<file path="config.mk">
export PLATFORM = ihp-sg13g2
export DESIGN_NAME = led_fade_master
export DESIGN_NICKNAME = d
export VERILOG_FILES = /design/src/rtl/led_fade_master.sv
export SDC_FILE = /design/constraint.sdc
export NUM_CORES = 1
export LEC_CHECK = 0
export ABC_AREA = 1
export BUFFER_PORTS_ARGS = -buffer_cell sg13g2_buf_2
export CAP_MARGIN = 20
export CORE_ASPECT_RATIO = 0.75
export CORE_MARGIN = 20
export CORE_UTILIZATION = 55
export CTS_CLUSTER_SIZE = 4
export DETAILED_ROUTE_END_ITERATION = 12
export PLACE_DENSITY = 0.76
export SYNTH_ARGS = -nofsm -noshare
export SYNTH_HDL_FRONTEND = slang
export SYNTH_SLANG_ARGS = --single-unit
</file>
<file path="constraint.sdc">
create_clock -name clk_i -period 2.1 [get_ports clk_i]
set_input_delay 0.105 -clock clk_i [delete_from_list [all_inputs] [get_ports clk_i]]
set_output_delay 0.105 -clock clk_i [all_outputs]
set_load 0.03 [all_outputs]
</file>
<file path="src/rtl/led_fade_master.sv">
// Wishbone master that fades the RGB LED PWM registers toward a target colour.
// One step per prescaler tick; each changed channel is written in R, G, B order.
module led_fade_master #(
    parameter int unsigned STEP_DIV  = 1000,
    parameter int unsigned STEP_SIZE = 1
) (
    input  logic        clk_i,
    input  logic        rst_i,
    input  logic        tgt_valid_i,
    output logic        tgt_ready_o,
    input  logic [23:0] tgt_rgb_i,
    output logic [23:0] color_o,
    output logic        busy_o,
    output logic        wb_cyc_o,
    output logic        wb_stb_o,
    output logic        wb_we_o,
    output logic [3:0]  wb_adr_o,
    output logic [7:0]  wb_dat_o,
    input  logic        wb_ack_i
);

    localparam int PW = (STEP_DIV > 1) ? $clog2(STEP_DIV) : 1;
    localparam logic [PW-1:0] PMAX = PW'(STEP_DIV - 1);
    localparam logic [8:0] STEP9 = 9'(STEP_SIZE);

    typedef enum logic [1:0] {
        IDLE,
        WR_R,
        WR_G,
        WR_B
    } state_e;

    state_e         state_q, state_d;
    logic [PW-1:0]  presc_q, presc_d;
    logic [23:0]    cur_q, cur_d;
    logic [23:0]    tgt_q, tgt_d;
    logic [2:0]     chg_q, chg_d;
    logic           gap_q, gap_d;

    logic           tick;
    logic           stb_act;
    logic           acked;
    logic [23:0]    nxt;
    logic [2:0]     mask;

    function automatic logic [7:0] step_ch(input logic [7:0] c,
                                           input logic [7:0] t);
        logic [8:0] c9;
        logic [8:0] t9;
        c9 = {1'b0, c};
        t9 = {1'b0, t};
        if (c9 < t9) begin
            step_ch = ((t9 - c9) > STEP9) ? 8'(c9 + STEP9) : t;
        end else if (c9 > t9) begin
            step_ch = ((c9 - t9) > STEP9) ? 8'(c9 - STEP9) : t;
        end else begin
            step_ch = c;
        end
    endfunction

    assign tick = (presc_q == PMAX);

    assign nxt[23:16] = step_ch(cur_q[23:16], tgt_q[23:16]);
    assign nxt[15:8]  = step_ch(cur_q[15:8],  tgt_q[15:8]);
    assign nxt[7:0]   = step_ch(cur_q[7:0],   tgt_q[7:0]);

    assign mask[2] = (nxt[23:16] != cur_q[23:16]);
    assign mask[1] = (nxt[15:8]  != cur_q[15:8]);
    assign mask[0] = (nxt[7:0]   != cur_q[7:0]);

    // gap_q marks the forced idle bus cycle between two writes
    assign stb_act = (state_q != IDLE) && !gap_q;
    assign acked   = stb_act && wb_ack_i;

    always_comb begin
        presc_d = tick ? '0 : presc_q + PW'(1);
        state_d = state_q;
        cur_d   = cur_q;
        tgt_d   = tgt_q;
        chg_d   = chg_q;
        gap_d   = 1'b0;
        unique case (state_q)
            IDLE: begin
                if (tgt_valid_i) begin
                    tgt_d = tgt_rgb_i;
                end
                if (tick) begin
                    cur_d = nxt;
                    chg_d = mask;
                    if (mask[2]) begin
                        state_d = WR_R;
                    end else if (mask[1]) begin
                        state_d = WR_G;
                    end else if (mask[0]) begin
                        state_d = WR_B;
                    end
                end
            end
            WR_R: begin
                if (acked) begin
                    if (chg_q[1]) begin
                        state_d = WR_G;
                    end else if (chg_q[0]) begin
                        state_d = WR_B;
                    end else begin
                        state_d = IDLE;
                    end
                    gap_d = (state_d != IDLE);
                end
            end
            WR_G: begin
                if (acked) begin
                    state_d = chg_q[0] ? WR_B : IDLE;
                    gap_d   = (state_d != IDLE);
                end
            end
            WR_B: begin
                if (acked) begin
                    state_d = IDLE;
                end
            end
            default: state_d = IDLE;
        endcase
    end

    always_ff @(posedge clk_i) begin
        if (rst_i) begin
            state_q <= IDLE;
            presc_q <= '0;
            cur_q   <= '0;
            tgt_q   <= '0;
            chg_q   <= '0;
            gap_q   <= 1'b0;
        end else begin
            state_q <= state_d;
            presc_q <= presc_d;
            cur_q   <= cur_d;
            tgt_q   <= tgt_d;
            chg_q   <= chg_d;
            gap_q   <= gap_d;
        end
    end

    always_comb begin
        wb_adr_o = 4'd0;
        wb_dat_o = 8'd0;
        if (stb_act) begin
            unique case (state_q)
                WR_R: begin
                    wb_adr_o = 4'd0;
                    wb_dat_o = cur_q[23:16];
                end
                WR_G: begin
                    wb_adr_o = 4'd1;
                    wb_dat_o = cur_q[15:8];
                end
                WR_B: begin
                    wb_adr_o = 4'd2;
                    wb_dat_o = cur_q[7:0];
                end
                default: begin
                    wb_adr_o = 4'd0;
                    wb_dat_o = 8'd0;
                end
            endcase
        end
    end

    assign wb_cyc_o    = stb_act;
    assign wb_stb_o    = stb_act;
    assign wb_we_o     = stb_act;
    assign tgt_ready_o = (state_q == IDLE);
    assign color_o     = cur_q;
    assign busy_o      = (state_q != IDLE) || (cur_q != tgt_q);

endmodule
</file>
==> results of run 1 <==
-- registers in the layout (all words and copies together) (netlist names) --
name     flops
state_q      2
gap_q        1
color_o     24
presc_q     10
chg_q        2
tgt_q       24
-- synthesized netlist by cell type, types with 5 or more instances --
| library cell | number |
|---|---|
| nand3_1 | 59 |
| nand2b_1 | 8 |
| buf_4 | 7 |
| xor2_1 | 6 |
| a21oi_1 | 105 |
| a22oi_1 | 6 |
| buf_1 | 32 |
| nor3_1 | 17 |
| nand4_1 | 10 |
| o21ai_1 | 69 |
| nor2b_1 | 5 |
| inv_2 | 10 |
| nand2_1 | 188 |
| inv_1 | 109 |
| nor2_2 | 8 |
| buf_2 | 15 |
| dfrbpq_1 | 63 |
| xnor2_1 | 46 |
| a221oi_1 | 5 |
| nor2_1 | 159 |
| nand2_2 | 5 |
-- through the flow --
stage / instances / instance area (um^2) / util / setup slack, ns
global placement: 1075 / 11400 / 0.6328 / 0.2209
floorplan: 1010 / 10920 / - / 0.1408
detailed placement: 1075 / 11400 / 0.6328 / 0.1247
global route: 1106 / 12360 / 0.6858 / -0.02633
finish: 1106 / 12360 / 0.6858 / 0.1194
CTS: 1096 / 12210 / 0.6775 / 0.01086
-- timing repair --
action / CTS / global route
setup buffers: 0 / 8
endpoints found under the hold margin: 6 / 2
setup endpoints to repair: 1 / 10
gates resized for setup: 1 / 19
hold buffers: 3 / 2
pin swaps: 0 / 7
-- power by group through the flow --
stage | registers (W) | clock network [W] | logic [W]
after detailed placement | 0.00169 | 0 | 0.000409
after global placement | 0.00169 | 0 | 0.000405
final | 0.00168 | 0.00159 | 0.000437
after floorplan | 0.00169 | 0 | 0.000313
after global routing | 0.00168 | 0.00167 | 0.000492
after CTS | 0.00168 | 0.00161 | 0.000416
-- layout make-up --
cell class	count	area (um^2)
multi-input combinational	706	6200
tie	65	471.7
fill	1009	5661
clock inverter	1	5.443
timing repair buffer	134	1152
inverter	120	684.0
sequential	63	3094
clock buffer	17	749.3
-- routing by layer --
layer   vias to the layer above  wire, um
Metal5                        -        21
Metal4                        2       748
Metal3                      161     11180
Metal2                     2755     11580
Metal1                     3303         -
-- cell usage in the layout, fill, tap and decap left out --
cell type      instances
o21ai_1               69
nor4_1                 1
and2_1                 3
inv_4                  1
nand2b_1               8
nand3b_1               2
a221oi_1               5
buf_2                 70
xor2_1                 6
dlygate4sd3_1          5
nand2_1              183
or2_1                  1
nor3_1                17
nor2b_1                5
tielo                  2
a21oi_1              103
dfrbpq_1              59
nand2_2               10
a21oi_2                5
buf_4                  1
tiehi                 63
inv_1                106
a22oi_1                6
buf_8                  1
nor2_1               157
buf_16                16
dfrbpq_2               4
inv_2                 14
nand3_1               59
buf_1                 58
nor2_2                10
nand4_1               10
xnor2_1               46
-- worst max-delay path by stage --
stage / slack [ns] / start / end
CTS: 0.01 / color_o[1] / busy_o
detailed placement: 0.12 / color_o[3] / color_o[1]
finish: 0.12 / color_o[1] / busy_o
global route: -0.03 / color_o[1] / busy_o
global placement: 0.22 / color_o[0] / color_o[1]
floorplan: 0.14 / color_o[2] / state_q[0]
-- critical path: cells and delay by family (launching register included) --
kind / cells / cell delay, ns
xor gates and xnor gates: 1 / 0.11
AOI/OAI and AO/OA: 2 / 0.18
DFF: 1 / 0.20
and+or+nand+nor: 8 / 0.83
buffers and inverters: 2 / 0.25
-- kinds of logic after synthesis --
logic type,Yosys count,share of synthesized area
AO/OA/AOI/OAI,188,0.1683
other,2,0.001388
flip-flops,63,0.2951
buffers and inverters,176,0.1142
AND/OR/NAND/NOR,466,0.3489
XOR/XNOR,52,0.07217
==> results.json, run 1 <==
{
  "outcome": "complete, but fails checks",
  "failed_checks": "fanout limit",
  "p_leak_nw": 407.9,
  "drive_above_1_share": 0.1193,
  "avgSynthCellArea_um2": 11.04,
  "wl_per_cell_um": 21.28,
  "vias_per_cell": 5.625,
  "grt_use_metal3": 0.1743,
  "antenna_found_initial": 0,
  "dieArea_um2": 31760,
  "hold_violations": 0,
  "min_path_cells": 3,
  "swShare": 0.2032,
  "taps": 0,
  "ys_top_cells_by_area": "dfrbpq_1 (30%), nand2_1 (13%), nor2_1 (11%)",
  "cpPeakStageDelay_ns": 0.20,
  "area_growth_syn_to_layout_pct": 18.15,
  "clkPwrFrac": 0.429,
  "worstHoldStart": "tgt_rgb_i[19]",
  "grt_pass1_wl_um": 37250,
  "die-height_um": 159.4,
  "drc": 0,
  "hold_path_class": "input pin to flip-flop",
  "r2r_cells": 17,
  "rsz0062_at_grt": "true",
  "cts_num_sinks": 63,
  "ys_ff_latch": 63,
  "power_frac_comb": 0.118,
  "groute.usage.overall": 0.09891,
  "slew_headroom": 0.8482,
  "crit_fanout": 6,
  "intPower_w": 0.002953,
  "cp_common_cell": "nand3_1",
  "switchingPower_w": 0.0007532,
  "path_cells": "buf_2, nor2_1, a21oi_2, nand2_1, nand3_1, a21oi_1, xnor2_1, nand2_1, nor2_2, nand3_1, nor2_2, nand3_1, buf_4",
  "cts.path.max_buffers": 2,
  "period_share": 0.9432,
  "synth.distinct_cells": 30,
  "cts.clk_slew.worst_paths_ns": 0.03,
  "nets": 1135,
  "finalPower_w": 0.003707,
  "cap_violations": 0,
  "portBuffers": 66,
  "antenna_left": 0,
  "hpwl_um": 18600,
  "pwr-share-seq": 0.453,
  "dr.pass1.iters": 4,
  "critPathKind": "flip-flop to output pin",
  "min_to": "tgt_q[19]",
  "start_util": 0.5805,
  "drt_iter0_drc": 420,
  "setup_tns_ns": 0,
  "cts_root_buffer": "buf_8",
  "fin_crit_ns": 1.981,
  "cts_tree": "built",
  "drv_fanout": 1,
  "synth_area_leader_cell": "dfrbpq_1",
  "cp.required_ns": 2.00,
  "power_density_nw_per_um2": 300.0,
  "start_kind": "flip-flop",
  "synth.top_cell.area_share": 0.2951,
  "finalClockSkew_ns": 0.007533,
  "slowest_stage": "dfrbpq_1",
  "use_metal2": 0.2246,
  "num_antenna_cells": 0,
  "yosysWarnings": 1,
  "rows": 30,
  "yosysSeqAreaShare": 0.2951,
  "tightest_slew_ns": 0.3807,
  "endpoint_kind": "output pin",
  "grt_max_degree": 17,
  "reg2reg_to": "color_o[1]",
  "dieWidth_um": 199.2,
  "grt.busiest_layer": "Metal2",
  "place_congestion": 0.5044,
  "ys.flop_type": "dfrbpq_1",
  "cp_data_arrival_time_ns": 1.88,
  "fmax_mhz": 504.9,
  "gr-total-overflow": 0,
  "grt_pass1_vias": 6165,
  "cts-buffers-inserted": 17,
  "vias": 6221,
  "postSynthCellCount": 947,
  "clock_latency_ns": 0.29,
  "maxSlewViolCount": 0,
  "coreArea_um2": 18020,
  "io_pins": 69,
  "holdWs_ns": 0.01862,
  "cts_max_level": 4,
  "r2r_start": "color_o[1]",
  "vdd.ir_drop.worst_mv": 10.52,
  "finalSetupViolCount": 0,
  "use_metal4": 0.001520,
  "syn_area_um2": 10460,
  "wl_um": 23530,
  "r2r_slack_ns": 0.17
}
No activity file was read; power rests on OpenSTA's default activity.
==> run 2, diff against run 1 <==
--- a/config.mk
+++ b/config.mk
@@ -10,10 +10,10 @@
 export CAP_MARGIN = 20
 export CORE_ASPECT_RATIO = 0.75
 export CORE_MARGIN = 20
-export CORE_UTILIZATION = 55
+export CORE_UTILIZATION = 60
 export CTS_CLUSTER_SIZE = 4
 export DETAILED_ROUTE_END_ITERATION = 12
-export PLACE_DENSITY = 0.76
+export PLACE_DENSITY = 0.82
 export SYNTH_ARGS = -nofsm -noshare
 export SYNTH_HDL_FRONTEND = slang
 export SYNTH_SLANG_ARGS = --single-unit
==> run 2 against run 1 <==
  * The run still ends with fanout limit unresolved
  * Worst setup slack improved by 0.0049 ns
  * Die area decreased by 6.5%
  * Combinational power increased by 6.2%
  * Register-to-register slack got worse by 0.05 ns
  * Critical endpoint is now chg_q[0]
  * Highest routed layer unchanged
==> results.json, run 2 (synthesized netlist as in run 1, its figures left out) <==
{
  "grt_max_degree": 17,
  "num_antenna_cells": 0,
  "period_share": 0.9408,
  "dr_wl_metal3_um": 10840,
  "groute.usage.overall": 0.1076,
  "power_density_nw_per_um2": 295.7,
  "routed.top_layer": "Metal5",
  "path_cells": "xnor2_1, inv_2, nor2_2, nor2_2, nor2_2, xnor2_1, nor2_1, nand2_1, nor2_2, nand3_1, buf_4, nor2_2, buf_1, buf_1, buf_1, buf_1, buf_1, buf_1, buf_1, buf_1, a21oi_1",
  "antenna_found_initial": 0,
  "failed_checks": "fanout limit",
  "cts_num_sinks": 63,
  "fmax_mhz": 506.1,
  "grt_pass1_wl_um": 37590,
  "grt_pass1_vias": 6208,
  "hold_path_class": "input pin to flip-flop",
  "cts_tree": "built",
  "cts-buffers-inserted": 17,
  "final_common_cell": "nand2_1",
  "vias": 6411,
  "stdcell_count": 1131,
  "critPathKind": "flip-flop to flip-flop",
  "n_fill_cell": 844,
  "r2r_cells": 21,
  "place_congestion": 0.5061,
  "cts.path.max_buffers": 2,
  "fin_crit_ns": 1.976,
  "place_inst": 1082,
  "fin_util": 0.7573,
  "r2r_start": "color_o[2]",
  "vdd.ir_drop.worst_mv": 6.506,
  "finalClockSkew_ns": 0.002712,
  "drive_above_1_share": 0.1397,
  "dieArea_um2": 29700,
  "cts_max_level": 4,
  "finalPower_w": 0.003736,
  "antenna_left": 0,
  "cp_common_cell": "buf_1",
  "metal2_length_um": 11700,
  "final_cell_mix": "nand2_1 (179), nor2_1 (144), a21oi_1 (104)",
  "cpPeakStageDelay_ns": 0.20,
  "cp.required_ns": 2.26,
  "route.metal4.wl_um": 1376,
  "wl_per_cell_um": 21.18,
  "cts.clk_slew.worst_paths_ns": 0.03,
  "finalSetupViolCount": 0,
  "hold_violations": 0,
  "crit_fanout": 4,
  "io_pins": 69,
  "slowest_stage": "dfrbpq_2",
  "tightest_slew_ns": 0.3184,
  "outcome": "complete, but fails checks",
  "gr-total-overflow": 0,
  "drc": 0,
  "cts_root_buffer": "buf_8",
  "coreArea_um2": 16680,
  "vias_per_cell": 5.668,
  "start_util": 0.6270,
  "portBuffers": 66,
  "clock_latency_ns": 0.29,
  "dieWidth_um": 192.5,
  "area_growth_syn_to_layout_pct": 20.78,
  "hpwl_um": 18540,
  "dr.pass1.iters": 5,
  "start_kind": "flip-flop",
  "drv_fanout": 1,
  "maxSlewViolCount": 0,
  "dpl_cell_area_um2": 11460,
  "die-height_um": 154.3,
  "worstHoldStart": "wb_ack_i",
  "nets": 1160,
  "setup.worst_path.start": "color_o[2]",
  "slew_headroom": 0.8730,
  "cp_data_arrival_time_ns": 2.14,
  "cap_violations": 0,
  "taps": 0,
  "min_path_cells": 3,
  "wl_um": 23950,
  "rows": 29,
  "p_leak_nw": 317.6,
  "stdcell_area_um2": 12630,
  "drt_iter0_drc": 431,
  "endpoint_kind": "flip-flop"
}
==> run 2: cell types whose count changed in the layout (fill, tap and decap cells not counted), moves of 4 or more <==
cell      delta
buf_1       +26
nor2_1      -13
nor2_2      +13
dfrbpq_1     -6
dfrbpq_2     +6
inv_1        -5
inv_2        +5
nand2_1      -4
nand2_2      +4
==> run 2: path summary, 6_finish.rpt <==
path	end	slack [ns]
worst min register to register	presc_q[0]	0.28
worst max register to register	chg_q[0]	0.12
worst min-delay path	gap_q	0.01
worst max-delay path	chg_q[0]	0.12
==> run 2: routing by layer <==
layer | track usage | vias to the layer above
Metal4 | 0.002713 | 6
Metal2 | 0.2564 | 2792
Metal5 | 0 | -
Metal1 | - | 3367
Metal3 | 0.1796 | 246
==> run 2: where the power goes <==
group	total [W]	internal [W]	switching, W
sequential	0.00168	0.00166	0.0000165
clock	0.00159	0.00114	0.000452
combinational	0.000464	0.000164	0.000300
total	0.00374	0.00297	0.000768
==> run 2: cell type report <==
cell class / count / area, um^2 / share of cell area
flip-flops and latches: 63 / 3104 / 0.2458
tie cells: 65 / 471.7 / 0.03735
repair buffers: 159 / 1352 / 0.1070
clock buffers: 17 / 749.3 / 0.05932
clock inverters: 1 / 5.443 / 0.0004309
multi-input cells: 706 / 6256 / 0.4953
inverters: 120 / 693.1 / 0.05487
==> run 2: critical path: cells and delay by family, from the launching register on <==
kind,cells,cell delay (ns)
AOI/OAI and AO/OA,1,0.07
buffers and inverters,10,0.72
DFF,1,0.20
xor gates and xnor gates,2,0.29
and+or+nand+nor,8,0.56
==> run 2: repair_timing <==
item	CTS	global route
hold endpoints to repair	8	0
gates resized for setup	2	45
setup endpoints to repair	1	7
setup buffers	4	22
pin swaps	2	17
hold buffers	5	0
==> run 2: metrics by stage <==
stage	setup TNS (ns)	hold WS [ns]	setup slack, ns
2_1_floorplan	0	0.2101	0.1408
3_3_place_gp	0	0.2607	0.1731
3_5_place_dp	0	0.2709	0.1881
4_1_cts	0	0.0006478	0.004575
5_1_grt	-0.09683	0.008038	-0.03836
6_report	0	0.01497	0.1242
==> run 3, diff against run 2 <==
--- a/config.mk
+++ b/config.mk
@@ -14,6 +14,7 @@
 export CTS_CLUSTER_SIZE = 4
 export DETAILED_ROUTE_END_ITERATION = 12
 export PLACE_DENSITY = 0.82
+export RECOVER_POWER = 50
 export SYNTH_ARGS = -nofsm -noshare
 export SYNTH_HDL_FRONTEND = slang
 export SYNTH_SLANG_ARGS = --single-unit
==> run 3 against run 2 <==
  * The run still ends with fanout limit unresolved
  * Fmax is 0.43% lower
  * Clock power hardly changed
  * Via count is 0.44% lower
  * Non-clock buffer count stayed put
  * Critical path depth stayed put
  * Critical path type unchanged
  * Largest cell class unchanged
  * Highest routed layer unchanged
==> results.json, run 3 (synthesized netlist as in run 1, its figures left out) <==
{
  "outcome": "complete, but fails checks",
  "failed_checks": "fanout limit",
  "hold_path_class": "input pin to flip-flop",
  "vias": 6383,
  "area_growth_syn_to_layout_pct": 20.18,
  "cts-buffers-inserted": 17,
  "drt_iter0_drc": 409,
  "hold_violations": 0,
  "cp_data_arrival_time_ns": 2.15,
  "stdcell_count": 1131,
  "coreArea_um2": 16680,
  "antenna_left": 0,
  "final_cell_mix": "nand2_1 (179), nor2_1 (144), buf_1 (116)",
  "num_antenna_cells": 0,
  "vias_per_cell": 5.644,
  "cp_common_cell": "buf_1",
  "final_common_cell": "nand2_1",
  "dieWidth_um": 192.5,
  "vdd.ir_drop.worst_mv": 6.254,
  "hpwl_um": 18540,
  "finalClockSkew_ns": 0.003051,
  "wl_um": 23940,
  "start_kind": "flip-flop",
  "cts_num_sinks": 63,
  "path_cells": "xnor2_1, inv_2, nor2_2, nor2_2, nor2_2, xnor2_1, nor2_1, nand2_1, nor2_2, nand3_1, buf_4, nor2_2, buf_1, buf_1, buf_1, buf_1, buf_1, buf_1, buf_1, buf_1, a21oi_1",
  "place_congestion": 0.5061,
  "groute.usage.overall": 0.1076,
  "clock_latency_ns": 0.29,
  "place_inst": 1082,
  "grt_max_degree": 17,
  "drive_above_1_share": 0.1114,
  "grt_pass1_vias": 6208,
  "cts.clk_slew.worst_paths_ns": 0.03,
  "slew_headroom": 0.8751,
  "period_share": 0.9449,
  "cp_top_family": "buffers and inverters",
  "cts_max_level": 4,
  "cts_tree": "built",
  "crit_fanout": 4,
  "antenna_found_initial": 0,
  "worst-path-buf-inv": 10,
  "finalPower_w": 0.003736,
  "wl_per_cell_um": 21.17,
  "cpPeakStageDelay_ns": 0.20,
  "io_pins": 69,
  "power_density_nw_per_um2": 297.2,
  "slowest_stage": "dfrbpq_2",
  "n_fill_cell": 862,
  "nets": 1160,
  "gr-total-overflow": 0,
  "taps": 0,
  "endpoint_kind": "flip-flop",
  "die-height_um": 154.3,
  "start_util": 0.6270,
  "fmax_mhz": 504.0,
  "critPathKind": "flip-flop to flip-flop",
  "maxSlewViolCount": 0,
  "tightest_slew_ns": 0.3132,
  "fin_crit_ns": 1.984,
  "finalSetupViolCount": 0,
  "dr.pass1.iters": 5,
  "cts.path.max_buffers": 2,
  "cts_root_buffer": "buf_8",
  "drv_fanout": 1,
  "grt_pass1_wl_um": 37590,
  "cp.required_ns": 2.26,
  "p_leak_nw": 316.6,
  "fin_util": 0.7535,
  "rows": 29,
  "cap_violations": 0,
  "drc": 0,
  "portBuffers": 66,
  "dieArea_um2": 29700
}
-- run 3: cell types whose count changed in the layout (fill, tap and decap cells not counted) --
cell   before  now
buf_1      84  116
buf_4       2    1
buf_2      67   36
-- run 3: area by class of cell --
cell class | instances | area [um^2] | share of cell area
inverter | 120 | 693.1 | 0.05515
tie | 65 | 471.7 | 0.03753
clock inverter | 1 | 5.443 | 0.0004331
multi-input combinational | 706 | 6256 | 0.4978
clock buffer | 17 | 749.3 | 0.05962
sequential | 63 | 3104 | 0.2470
timing repair buffer | 159 | 1288 | 0.1025
-- run 3: final timing paths --
check                           slack, ns         end  depth (start not counted)        from
worst max-delay path                 0.12    chg_q[0]                         21  color_o[2]
worst min-delay path                 0.01       gap_q                          3    wb_ack_i
worst max register to register       0.12    chg_q[0]                         21  color_o[2]
worst min register to register       0.28  presc_q[0]                          1  presc_q[0]
-- run 3: what timing repair did --
item / 4_1_cts / 5_1_grt
hold buffers: 5 / 0
gates resized for setup: 2 / 45
gates cloned: 0 / 0
hold endpoints to repair: 8 / 0
setup endpoints to repair: 1 / 7
setup buffers: 4 / 22
pin swaps: 2 / 17
-- run 3: through the flow --
step                      worst slack (ns)   TNS, ns  hold WS [ns]  area (um^2)
after global placement              0.1731         0        0.2607        11460
final                               0.1158         0       0.01452        12570
after global routing              -0.03803  -0.09650      0.008038        12570
after detailed placement            0.1881         0        0.2709        11460
after floorplan                     0.1408         0        0.2101        10920
after CTS                         0.004575         0     0.0006478        12330
-- run 3: layer usage --
layer | part of all wire | wire, um | GRT usage
Metal5 | 0.0020 | 47 | 0
Metal4 | 0.053 | 1278 | 0.002713
Metal3 | 0.45 | 10850 | 0.1796
Metal2 | 0.49 | 11760 | 0.2564
-- run 3: report_power, final --
group	internal (W)	switching [W]	total (W)
combinational	0.000163	0.000301	0.000465
sequential	0.00166	0.0000164	0.00168
clock	0.00114	0.000451	0.00159
total	0.00297	0.000769	0.00374
-- run 3: worst min-delay path, delay by kind of cell --
kind	cells	cell delay, ns
buf+inv	1	0.07
simple gates	2	0.09
